### config.mk
export PLATFORM = ihp-sg13g2
export DESIGN_NAME = anton_neopixel_apb
export DESIGN_NICKNAME = d
export VERILOG_FILES = /design/src/rtl/anton_neopixel_apb.sv
export SDC_FILE = /design/constraint.sdc
export NUM_CORES = 1
export LEC_CHECK = 0
export BUFFER_PORTS_ARGS = -buffer_cell sg13g2_buf_2
export CORE_MARGIN = 22
export CORE_UTILIZATION = 37
export CTS_BUF_LIST = sg13g2_buf_4
export DETAILED_ROUTE_END_ITERATION = 12
export HOLD_SLACK_MARGIN = 0.1
export PLACE_DENSITY = 0.79
export SYNTH_ARGS = -nofsm -noshare
export SYNTH_HDL_FRONTEND = slang
export SYNTH_SLANG_ARGS = --single-unit
### constraint.sdc
create_clock -name busClk -period 0.8 [get_ports busClk]
set_input_delay 0.16 -clock busClk [delete_from_list [all_inputs] [get_ports busClk]]
set_output_delay 0.16 -clock busClk [all_outputs]
set_load 0.02 [all_outputs]
### src/rtl/anton_neopixel_apb.sv
// ---------------------------------------------------------------------------
// anton_neopixel_apb
//
// APB3 slave front-end for the neopixel raw driver. Every APB transfer is
// turned into one single-cycle strobe (busWrite or busRead) on the driver's
// byte bus. The read byte comes back on busDataOut one cycle later and is
// returned as prdata. Transfer timing is fixed: setup + 2 access cycles
// (IDLE -> STROBE -> DONE).
//
// Address map (byte addresses, full paddr width, unsigned):
//   0x0000 .. PIXELS_MAX-1  pixel buffer (read/write)
//   0x2000 max_lo, 0x2001 max_hi, 0x2002 ctrl (read/write)
//   0x2003 status (read-only)
// Anything else is illegal. Illegal transfers never strobe the driver but
// keep the same 3-cycle timing.
//
// Optional feature macro: ANTON_NEOPIXEL_APB_SLVERR_EN
//   defined   : pslverr=1 in the completing cycle of an illegal transfer
//   undefined : pslverr tied to 0; illegal writes dropped, illegal reads = 0
//
// Parameters:
//   PIXELS_MAX     pixel buffer depth in bytes (< 8192), matches driver
//   APB_ADDR_BITS  paddr width (>= 14); bits above 13 must be zero
//
// Ports:
//   busClk      in   bus clock (shared with driver bus side)
//   busResetN   in   asynchronous active-low reset
//   psel        in   APB select
//   penable     in   APB access phase
//   pwrite      in   1 = write, 0 = read
//   paddr       in   byte address
//   pwdata      in   write data, [7:0] used
//   prdata      out  {24'b0, byte} in the completing cycle, else 0
//   pready      out  transfer complete
//   pslverr     out  transfer error
//   busAddr     out  registered driver address
//   busDataIn   out  registered driver write byte
//   busWrite    out  one-cycle driver write strobe
//   busRead     out  one-cycle driver read strobe
//   busDataOut  in   driver read byte, valid the cycle after busRead
// ---------------------------------------------------------------------------
module anton_neopixel_apb #(
  parameter int PIXELS_MAX    = 66,
  parameter int APB_ADDR_BITS = 16
) (
  input  logic                     busClk,
  input  logic                     busResetN,
  input  logic                     psel,
  input  logic                     penable,
  input  logic                     pwrite,
  input  logic [APB_ADDR_BITS-1:0] paddr,
  input  logic [31:0]              pwdata,
  output logic [31:0]              prdata,
  output logic                     pready,
  output logic                     pslverr,
  output logic [13:0]              busAddr,
  output logic [7:0]               busDataIn,
  output logic                     busWrite,
  output logic                     busRead,
  input  logic [7:0]               busDataOut
);

  typedef enum logic [1:0] {
    IDLE   = 2'd0,
    STROBE = 2'd1,
    DONE   = 2'd2
  } state_t;

  localparam logic [12:0] PIX_LIM = 13'(PIXELS_MAX);

  state_t r_state;
  state_t w_state_next;
  logic   r_write;
  logic   r_illegal;

  logic   w_setup;
  logic   w_hi_bad;
  logic   w_pix_bad;
  logic   w_reg_bad;
  logic   w_ro_bad;
  logic   w_illegal;

  // Only the low byte of pwdata reaches the driver.
  logic   w_unused_pwdata;
  assign w_unused_pwdata = &{1'b0, pwdata[31:8]};

  // A setup phase is only accepted from IDLE; a bare penable is ignored.
  assign w_setup = (r_state == IDLE) && psel && !penable;

  // Address decode, evaluated on the setup cycle and latched with it.
  assign w_hi_bad  = (paddr >> 14) != '0;
  assign w_pix_bad = !paddr[13] && (paddr[12:0] >= PIX_LIM);
  assign w_reg_bad = paddr[13] && (paddr[12:2] != '0);
  assign w_ro_bad  = pwrite && (paddr[13:0] == 14'h2003);
  assign w_illegal = w_hi_bad || w_pix_bad || w_reg_bad || w_ro_bad;

  always_ff @(posedge busClk or negedge busResetN) begin
    if (!busResetN) begin
      r_state <= IDLE;
    end else begin
      r_state <= w_state_next;
    end
  end

  always_ff @(posedge busClk or negedge busResetN) begin
    if (!busResetN) begin
      busAddr   <= '0;
      busDataIn <= '0;
      r_write   <= 1'b0;
      r_illegal <= 1'b0;
    end else if (w_setup) begin
      busAddr   <= paddr[13:0];
      busDataIn <= pwdata[7:0];
      r_write   <= pwrite;
      r_illegal <= w_illegal;
    end
  end

  always_comb begin
    w_state_next = r_state;
    busWrite     = 1'b0;
    busRead      = 1'b0;
    pready       = 1'b0;
    prdata       = '0;
    pslverr      = 1'b0;
    case (r_state)
      IDLE: begin
        if (w_setup) w_state_next = STROBE;
      end
      STROBE: begin
        // The strobe fires even if psel drops here: the driver has already
        // been addressed and cannot be held off.
        busWrite     = r_write && !r_illegal;
        busRead      = !r_write && !r_illegal;
        w_state_next = psel ? DONE : IDLE;
      end
      DONE: begin
        // pready follows psel so a dropped select completes nothing.
        pready = psel;
        if (psel && !r_write && !r_illegal) prdata = {24'b0, busDataOut};
`ifdef ANTON_NEOPIXEL_APB_SLVERR_EN
        pslverr = psel && r_illegal;
`endif
        w_state_next = IDLE;
      end
      default: w_state_next = IDLE;
    endcase
  end

endmodule

## Word level (Yosys, flattened, before mapping)

Cells that the tools add are included.

| word-level totals | value |
|---|---|
| flip-flop bits (word level) | 26 |
| input port bits | 61 |
| output and inout port bits | 58 |
| word-level logic and storage cells | 37 |

| operators by class | value |
|---|---|
| order comparisons | 1 |
| equality and inequality tests | 4 |
| mux-type cells | 8 |
| reductions and logical operators | 19 |

Operators with widths:

| kind | count |
|---|---|
| $mux W32 | 1 |
| $reduce_bool A16 Y1 | 1 |
| $eq A14 B14 Y1 const B | 1 |
| $ge A13 B7 Y1 const B | 1 |
| $reduce_bool A11 Y1 | 1 |
| $logic_and A1 B1 Y1 | 9 |
| $mux W8 | 1 |
| $logic_not A1 Y1 | 4 |
| $mux W2 | 2 |
| $pmux W2 S2 | 1 |
| $logic_or A1 B1 Y1 | 3 |
| $mux W1 | 3 |
| $eq A2 B1 Y1 const B | 1 |
| $eq A2 B2 Y1 const B | 1 |
| $logic_not A2 Y1 | 1 |
| $ne A2 B2 Y1 const B | 1 |

## Longest topological paths before layout

Gate-level depths: netlist of run 1.

| logic depth | value |
|---|---|
| word-level depth | 5 |
| depth in mapped cells | 5 |
| depth with buffers taken out | 4 |

## Least setup slack after synthesis of run 1

No wires, ideal clock.

| timing path | value |
|---|---|
| kind | input to output |
| start | input psel |
| end | output prdata[0] |
| arrival time | 742 ps |
| data required time | 640 ps |
| path slack | -102 ps |
| cell stages on the path | 5 |
| buffers on the path | 1 |
| path through | nor2b_2 > and2_1 > and2_1 > buf_2 > and2_1 |

| between the ends | value |
|---|---|
| word-level cells in the longest chain between the ends | 4 |

RTL lines:

| what | line | source |
|---|---|---|
| start, declared | 48 | `input logic psel,` |
| $logic_and A1 B1 Y1 (2 in a row) | 140 | `if (psel && !r_write && !r_illegal) prdata = {24'b0, busDataOut};` |
| $mux W8 | 140 |  |
| $mux W32 | 126 | `case (r_state)` |
| end, declared | 53 | `output logic [31:0] prdata,` |

Every way passes these cells.

## Worst setup path in the final report of run 1

| timing path | value |
|---|---|
| start | register r_state[0] |
| end | output prdata[0] |

| between the ends | value |
|---|---|
| word-level cells in the longest chain between the ends | 2 |

RTL lines:

| what | line | source |
|---|---|---|
| start, declared | 71 | `state_t r_state;` |
| start signal, assigned | 101 | `r_state <= w_state_next;` |
| $eq A2 B2 Y1 | 126 |  |
| $mux W32 | 126 |  |

Every way passes these cells.

==> impl_metrics.yaml, run 1 <==
run_status:
  outcome: "complete, but fails checks"
  failed_checks: "setup timing"
route:
  routed_wirelength_um: 5982
  dr_wl_cell_um: 28.49
  drt-initial-drc-count: 26
  route.vias.total: 990
  detailroute.wirelength.metal3_um: 2973
  postRouteAntennaNets: 0
  drc: 0
  route.metal4.wl_um: 19
  post_drt_via_cell_ratio: 4.714
  route.layer.metal2.wl_um: 2989
  drtPass1Iterations: 3
die:
  fp.dieArea_um2: 14780
  tap_cells: 0
  dieHeight_um: 121.6
  placementRows: 20
  initial_utilization: 0.3811
  floorplan.die.width_um: 121.6
  fp.coreArea_um2: 5842
  ioPinCount: 119
global_route:
  gr-usage-all-layers: 0.05526
  groute.layer.metal3.usage: 0.09188
  grtUsagemetal4: 0
  grt_pass1_wl_um: 8222
  global_route.peak_usage_layer: "Metal2"
  globalRoutemetal2Util: 0.1344
  grt_overflow: 0
  grt_max_degree: 9
  grt_antenna_before_repair: 0
  grt_pass1_vias: 1088
synth:
  synth_mux_area_frac: 0.1980
  synth_area_leaders: "dfrbpq_1, mux2_1, buf_1, and2_1, mux2_2"
  synth_cell_types: 20
  synth_seq_area_share: 0.5721
  dominant_combinational_cell_family_by_area_after_synthesis: "multiplexers"
  synth_area_leader_cell: "dfrbpq_1"
  post_synth_instance_area_um2: 2226
  syn_inst: 108
  synth_top_cell_area_share: 0.5721
  synth_area_per_cell_um2: 20.61
  synth_compound_gate_area_share: 0.008150
  ys.warnings.count: 1
  synth.ff_latch_count: 26
  synth-xor-area-share: 0
  fraction_of_the_mapped_netlist_area_in_simple_logic_gates: 0.1043
layout:
  finalInstanceArea_um2: 3333
  final_nets: 271
  final_cell_mix: "buf_2, tielo, dfrbpq_1, mux2_1, buf_1"
  areaGrowthSynthToFinish_pct: 49.71
  layout.cells.most_common: "buf_2"
  finish.cell_count_without_fillers: 210
  layout.filler_cells: 296
  n_antenna_cell: 0
  utilization: 0.5705
  layout-drive-gt1-share: 0.4905
run:
  drv_cap: 0
clock_network:
  cts_buffer_depth: 2
  tritoncts.num_buffers: 5
  clkSinkCount: 26
  clkLatencyLatePin_ns: 0.20
  cts.root.buffer_cell: "buf_4"
  cts_tree: "built"
  total_of_hold_buffers_inserted_after_clock_tree_synthesis: 0
  h-tree-depth: 2
  clk_pin_slew_ns: 0.05
sta:
  fmax_ghz: 0.9056
  pins_over_their_fanout_limit: 0
  count_of_pins_over_their_slew_limit: 0
  grt_setup_unrepaired: "yes"
  timing.final.setup_violations: 34
  worst_clock_skew_ns: 0.003674
  final_count_of_hold_timing_violations: 0
  worst-slew-pin-transition_ns: 0.1656
  final.period_utilization: 1.380
  finalCriticalPeriod_ns: 1.104
  worst_slack_ns: -0.3042
  max-slew-margin-rel: 0.9340
power:
  vdd_ir_drop_max_mv: 8.049
  power.static_leakage_nw: 186.9
  power_total_mw: 3.283
  pwr_per_cell_area_nw_per_um2: 985.1
placed_design:
  dp.final_hpwl_um: 4784
  buffer_ports.inserted: 69
  worst_setup_timing_slack_at_the_placement_stage_ns: -0.1919
  gp_routability_congestion: 0.5589
  placedCellCount: 197
  place_area_um2: 3010
min_path:
  worst_hold_path_type: "input port to flip-flop"
  hp-start: "pwdata[1]"
worst_setup_path:
  critPathCaptureType: "output port"
  critPathKind: "flip-flop to output port"
  ff2ff_setup_slack_ns: -0.06
  worst-path-max-fanout: 8
  critPathRequiredTime_ns: 0.64
  cp_data_arrival_time_ns: 0.94
  crit-reg2reg-launch: "r_state[0]"
  critical_path.startpoint_type: "flip-flop"
  crit_path_start: "r_state[0]"
cell type report:
| cell class | instances | area (um2) | area share |
|---|---|---|---|
| Clock inverter | 2 | 10.89 | 0.003266 |
| Sequential cell | 26 | 1276 | 0.3827 |
| Timing Repair Buffer | 99 | 1045 | 0.3136 |
| Multi-Input combinational cell | 50 | 729.4 | 0.2188 |
| Inverter | 3 | 18.14 | 0.005444 |
| Tie cell | 25 | 181.4 | 0.05444 |
| Clock buffer | 5 | 72.58 | 0.02177 |
sequential cells by signal, summed over array words and instances, names as in the netlist:
| register | flops |
|---|---|
| r_write | 1 |
| r_state | 2 |
| busDataIn | 8 |
| r_illegal | 1 |
| busAddr | 14 |
per-stage QoR:
stage	hold slack (ns)	setup TNS, ns
detailed placement	0.3092	-4.121
CTS	0.1427	-3.657
finish	0.1468	-3.993
floorplan	0.2439	-0.4526
global route	0.1314	-5.695
global placement	0.3078	-3.407
cells by family after synthesis:
family                 after synthesis
other                                1
AO/OA/AOI/OAI                        2
multiplexers                        24
flip-flops                          26
buffers and inverters               31
AND/OR/NAND/NOR                     24
metal layers:
| layer | vias to the layer above | part of all wire |
|---|---|---|
| Metal1 | 542 | - |
| Metal3 | 3 | 0.50 |
| Metal4 | 0 | 0.0032 |
| Metal2 | 445 | 0.50 |
| Metal5 | - | 0 |
worst paths after layout:
kind | to | cells after the start
max in group asynchronous | busAddr[12] | 2
max | prdata[0] | 5
max reg2reg | busAddr[10] | 5
min | busDataIn[1] | 2
min reg2reg | busAddr[12] | 1
min in group asynchronous | busAddr[6] | 1
cells in the mapped netlist:
master / number
tielo: 1
a21oi_1: 1
nand2_2: 1
nor2_1: 3
buf_2: 1
nand2b_1: 1
or4_1: 1
dfrbpq_1: 26
inv_1: 3
buf_8: 2
and2_1: 10
mux2_2: 3
and3_1: 1
nor3_1: 3
nor2b_2: 1
o21ai_1: 1
nor4_1: 2
mux2_1: 21
nand4_1: 1
buf_1: 25
power by group:
group	switching, mW	internal, mW
clock	0.281	0.239
combinational	0.348	0.331
sequential	0.0690	2.02
worst max-delay path, stage by stage (launching register included):
cell and delay, ns:
dfrbpq_2 0.20, nor2b_2 0.07, and2_2 0.11, and2_2 0.14, and2_2 0.14, buf_8 0.08
repair_timing:
item	4_1_cts	5_1_grt
setup buffers	8	4
pin swaps	1	3
endpoints found under the setup margin	33	36
resized for setup	16	6
hold endpoints to repair	0	0
Power figures use the tool's default switching activity.
==> run 2: changes to the inputs <==
Settings changed: MAX_ROUTING_LAYER from default to Metal4.
==> run 2 against run 1 <==
  * The run still ends with setup timing unresolved
  * Sequential share of layout area is the same
  * Core utilization is the same
  * Non-clock buffer count is the same
==> impl_metrics.yaml, run 2 (synthesis results as in run 1) <==
run_status:
  outcome: "complete, but fails checks"
  failed_checks: "setup timing"
die:
  tap_cells: 0
  fp.dieArea_um2: 14780
  ioPinCount: 119
  dieHeight_um: 121.6
  initial_utilization: 0.3811
  floorplan.die.width_um: 121.6
  placementRows: 20
  fp.coreArea_um2: 5842
sta:
  fmax_ghz: 0.9103
  worst_clock_skew_ns: 0.004617
  grt_setup_unrepaired: "yes"
  final.period_utilization: 1.373
  final_count_of_hold_timing_violations: 0
  timing.final.setup_violations: 34
  finalCriticalPeriod_ns: 1.099
  worst_slack_ns: -0.2985
  max-slew-margin-rel: 0.9299
  worst-slew-pin-transition_ns: 0.1757
  pins_over_their_fanout_limit: 0
  count_of_pins_over_their_slew_limit: 0
layout:
  final_nets: 271
  areaGrowthSynthToFinish_pct: 49.71
  multi_input_area_um2: 729.4
  registers.top_by_ff_count: "busAddr"
  utilization: 0.5705
  layout.filler_cells: 296
  n_antenna_cell: 0
  final_cell_mix: "buf_2, tielo, dfrbpq_1, mux2_1, buf_1"
  reg.largest.list: "busAddr: 14 flops, busDataIn: 8 flops, r_state: 2 flops"
  largest_reg_flops: 14
  ff_latch_area_um2: 1276
  finish.cell_count_without_fillers: 210
  layout-drive-gt1-share: 0.4905
  layout.cells.most_common: "buf_2"
worst_setup_path:
  critPathRequiredTime_ns: 0.64
  cp_data_arrival_time_ns: 0.94
  worst-path-max-fanout: 8
  critPathKind: "flip-flop to output port"
  critPathCaptureType: "output port"
  critical_path.startpoint_type: "flip-flop"
clock_network:
  clk_pin_slew_ns: 0.05
  cts.root.buffer_cell: "buf_4"
  total_of_hold_buffers_inserted_after_clock_tree_synthesis: 0
  clkLatencyLatePin_ns: 0.20
  cts_tree: "built"
  tritoncts.num_buffers: 5
  cts_buffer_depth: 2
  h-tree-depth: 2
  clkSinkCount: 26
route:
  post_drt_via_cell_ratio: 4.671
  detailroute.wirelength.metal3_um: 2951
  route.metal4.wl_um: 33
  drc: 0
  dr_wl_cell_um: 28.43
  drt-initial-drc-count: 25
  routed_wirelength_um: 5971
  drtPass1Iterations: 4
  maxUsedRoutingLayer: "Metal4"
  postRouteAntennaNets: 0
  route.vias.total: 981
  route.layer.metal2.wl_um: 2986
global_route:
  grt_pass1_vias: 1099
  grt_max_degree: 9
  gr-usage-all-layers: 0.07709
  grt_antenna_before_repair: 0
  grt_pass1_wl_um: 8244
  grt_overflow: 0
placed_design:
  worst_setup_timing_slack_at_the_placement_stage_ns: -0.1919
  placedCellCount: 197
  dp.final_hpwl_um: 4784
  gp_routability_congestion: 0.6966
  buffer_ports.inserted: 69
min_path:
  worst_hold_path_type: "input port to flip-flop"
power:
  vdd_ir_drop_max_mv: 8.047
  pwr_per_cell_area_nw_per_um2: 984.3
  power.static_leakage_nw: 186.9
run:
  drv_cap: 0
==> run 2: cell counts in the layout (fill, tap and decap cells not counted) <==
Identical to the previous run, type by type.
==> run 2: path summary, 6_finish.rpt <==
kind                             start      endpoint  slack [ns]  cells past startpoint
max                         r_state[0]     prdata[0]       -0.30                      5
min                          pwdata[1]  busDataIn[1]        0.15                      2
max reg2reg                 r_state[0]    busAddr[8]       -0.06                      5
min reg2reg                busAddr[12]   busAddr[12]        0.32                      1
max in group asynchronous    busResetN    busAddr[1]        0.45                      2
min in group asynchronous    busResetN    busAddr[6]        0.17                      1
==> run 2: critical path, stage by stage, from the launching register on <==
cell and delay (ns):
dfrbpq_2 0.20, nor2b_2 0.06, and2_2 0.11, and2_2 0.14, and2_2 0.14, buf_8 0.08
==> run 2: layer usage <==
layer / track usage / vias to the layer above
Metal1: - / 539
Metal2: 0.1344 / 436
Metal3: 0.09188 / 6
Metal4: 0 / 0
Metal5: - / -
==> run 2: cell type report <==
| type | instances | area share |
|---|---|---|
| inverters | 3 | 0.005444 |
| repair buffers | 99 | 0.3136 |
| flip-flops and latches | 26 | 0.3827 |
| clock inverters | 2 | 0.003266 |
| multi-input cells | 50 | 0.2188 |
| tie cells | 25 | 0.05444 |
| clock buffers | 5 | 0.02177 |
==> run 2: metrics by stage <==
stage	hold WS [ns]	instance area (um2)	TNS (ns)	total power, mW
after CTS	0.1427	3326	-3.657	3.291
after global routing	0.1314	3333	-5.694	3.406
final	0.1463	3333	-3.910	3.281
after global placement	0.3078	3010	-3.407	2.752
after floorplan	0.2439	2417	-0.4526	2.468
after detailed placement	0.3092	3010	-4.121	2.759
==> run 2: power breakdown <==
group,internal [mW],total [mW],switching (mW)
registers,2.02,2.08,0.0687
clock network,0.239,0.517,0.278
logic,0.331,0.679,0.348
total,2.59,3.28,0.695
==> run 2: what timing repair did <==
item,in CTS,in global routing
resized for setup,16,6
setup buffers,8,4
setup endpoints to repair,33,36
pin swaps,1,3
==> run 3: changes to the inputs <==
Settings changed: ABC_AREA from default to 1, CORE_UTILIZATION 37 to 38.
==> run 3 against run 2 <==
  * The run still ends with setup timing unresolved
  * Register-to-register slack about the same
  * Setup slack better by 0.10 ns
  * Non-clock buffer count fell by 11
  * Critical path depth stayed put
  * Hold slack improved by 0.012 ns
  * Total power grew 0.76%
  * Sequential share of layout area fell by 1.9 points
==> impl_metrics.yaml, run 3 <==
route:
  dr_wl_cell_um: 26.41
  post_drt_via_cell_ratio: 4.423
  route.layer.metal2.wl_um: 3994
  postRouteAntennaNets: 0
  detailroute.wirelength.metal3_um: 2000
  route.vias.total: 1004
  drtPass1Iterations: 3
  drt-initial-drc-count: 43
  routed_wirelength_um: 5994
  drc: 0
  route.metal4.wl_um: 0
power:
  power.static_leakage_nw: 185.0
  vdd_ir_drop_max_mv: 4.769
  pwr_per_cell_area_nw_per_um2: 938.6
worst_setup_path:
  cpMaxStageDelayCell: "dfrbpq_2"
  critPathBufInv: 3
  crit_path_frequent_cell: "nor3_2"
  critPathRequiredTime_ns: 0.64
  cp_data_arrival_time_ns: 0.84
  sequence_of_cells_on_the_critical_path: "inv_2, nor3_2, inv_4, nor3_2, buf_2"
  crit_path_max_incr_delay_ns: 0.20
  worst-path-max-fanout: 8
  critical-path-top-delay-family: "buffers and inverters"
  critical_path.startpoint_type: "flip-flop"
  critPathKind: "flip-flop to output port"
  critPathCaptureType: "output port"
synth:
  postSynth.topFlopCell: "dfrbpq_1"
  ys.warnings.count: 1
  synth.ff_latch_count: 26
  synth_cell_types: 20
  syn_inst: 135
  post_synth_instance_area_um2: 2420
  synth_area_per_cell_um2: 17.93
  synth_area_leader_cell: "dfrbpq_1"
  netlist_top_cells_count: "dfrbpq_1, buf_1, mux2_1, inv_1, nand2_1"
  post-synth-top-count-cell: "dfrbpq_1"
  synth_area_leaders: "dfrbpq_1, mux2_1, buf_1, mux2_2, nor3_1"
  synth_top_cell_area_share: 0.5262
  synth_seq_area_share: 0.5262
min_path:
  worst_hold_path_type: "input port to flip-flop"
run_status:
  outcome: "complete, but fails checks"
  failed_checks: "setup timing"
die:
  ioPinCount: 119
  fp.dieArea_um2: 15330
  floorplan.die.width_um: 123.8
  fp.coreArea_um2: 6024
  placementRows: 20
  dieHeight_um: 123.8
  initial_utilization: 0.4018
  tap_cells: 0
sta:
  timing.final.setup_violations: 33
  worst_clock_skew_ns: 0.003125
  final_count_of_hold_timing_violations: 0
  max-slew-margin-rel: 0.9503
  fmax_ghz: 1.003
  worst-slew-pin-transition_ns: 0.1247
  worst_slack_ns: -0.1971
  pins_over_their_fanout_limit: 0
  final.period_utilization: 1.246
  count_of_pins_over_their_slew_limit: 0
  finalCriticalPeriod_ns: 0.9971
  grt_setup_unrepaired: "yes"
layout:
  finish.cell_count_without_fillers: 227
  final_cell_mix: "buf_2, tielo, dfrbpq_1, mux2_1, inv_1"
  final_nets: 287
  largest_reg_flops: 14
  utilization: 0.5846
  reg.largest.list: "busAddr: 14 flops, busDataIn: 8 flops, r_state: 2 flops"
  registers.top_by_ff_count: "busAddr"
  n_antenna_cell: 0
  layout.cells.most_common: "buf_2"
  layout-drive-gt1-share: 0.5198
  areaGrowthSynthToFinish_pct: 45.50
placed_design:
  gp_routability_congestion: 0.6425
  placedCellCount: 213
  buffer_ports.inserted: 69
  dp.final_hpwl_um: 5109
run:
  drv_cap: 0
global_route:
  grt_antenna_before_repair: 0
  grt_max_degree: 9
  grt_pass1_vias: 1112
  grt_pass1_wl_um: 8647
  grt_overflow: 0
  gr-usage-all-layers: 0.07481
clock_network:
  clk_pin_slew_ns: 0.05
  clkSinkCount: 26
  tritoncts.num_buffers: 5
  cts.root.buffer_cell: "buf_4"
  cts_buffer_depth: 2
  cts_tree: "built"
  h-tree-depth: 2
  clkLatencyLatePin_ns: 0.19
-- run 3: changes by cell type in the layout (fill, tap and decap cells not counted), sizes merged, moves of 2 or more --
cell / previous run / this run
inv: 5 / 19
buf: 104 / 93
nor2b: 1 / 3
mux2: 24 / 21
nor2: 3 / 12
and2: 10 / 0
nand2: 1 / 13
nor3: 3 / 11
-- run 3: cell families (layout without fill, tap and decap cells) --
family                 after synthesis  in the layout  share of synthesized area
flip-flops                          26             26                     0.5262
AND/OR/NAND/NOR                     41             41                     0.1402
AO/OA/AOI/OAI                        2              2                   0.007496
multiplexers                        21             21                     0.1619
buffers and inverters               44            112                     0.1612
other                                1             25                   0.002999
-- run 3: cell type report --
type / instances / area (um2)
inverters: 16 / 107.1
clock buffers: 5 / 72.58
multi-input cells: 64 / 852.8
flip-flops and latches: 26 / 1279
clock inverters: 3 / 16.33
repair buffers: 88 / 1012
fillers: 314 / 2502
tie cells: 25 / 181.4
-- run 3: final timing paths --
kind | startpoint | to | slack, ns | cells after the start
hold / removal | pwdata[5] | busDataIn[5] | 0.16 | 2
max in group asynchronous | busResetN | r_write | 0.41 | 2
hold reg to reg | busAddr[6] | busAddr[6] | 0.31 | 2
min in group asynchronous | busResetN | busDataIn[4] | 0.21 | 1
setup / recovery | r_state[1] | prdata[3] | -0.20 | 5
setup reg to reg | r_state[0] | busAddr[4] | -0.05 | 6
-- run 3: repair_timing --
action,CTS,global route
hold buffers,0,0
endpoints found under the setup margin,32,35
setup buffers,7,0
gates resized for setup,17,5
hold endpoints to repair,0,0
pin swaps,4,3
-- run 3: power breakdown --
part	switching (mW)	total (mW)	internal, mW
combinational	0.360	0.722	0.362
sequential	0.0697	2.08	2.01
clock	0.259	0.501	0.242
-- run 3: layer usage --
metal / global-route usage / part of all wire / up-vias
Metal1: - / - / 584
Metal2: 0.1605 / 0.67 / 420
Metal3: 0.06661 / 0.33 / 0
Metal4: 0 / 0 / 0
Metal5: - / 0 / -
-- run 3: per-stage QoR --
stage                     area [um2]  power (mW)  worst slack, ns  TNS, ns  hold WS [ns]
final                           3522       3.305          -0.1971   -2.347        0.1579
after global routing            3522       3.448          -0.2463   -4.102        0.1460
after CTS                       3495       3.326          -0.2027   -2.597        0.1480
after detailed placement        3168       2.768         -0.05142   -1.043        0.3087
after global placement          3168       2.753         -0.04557  -0.9200        0.2793
after floorplan                 2678       2.499         -0.04636  -0.2122        0.2440
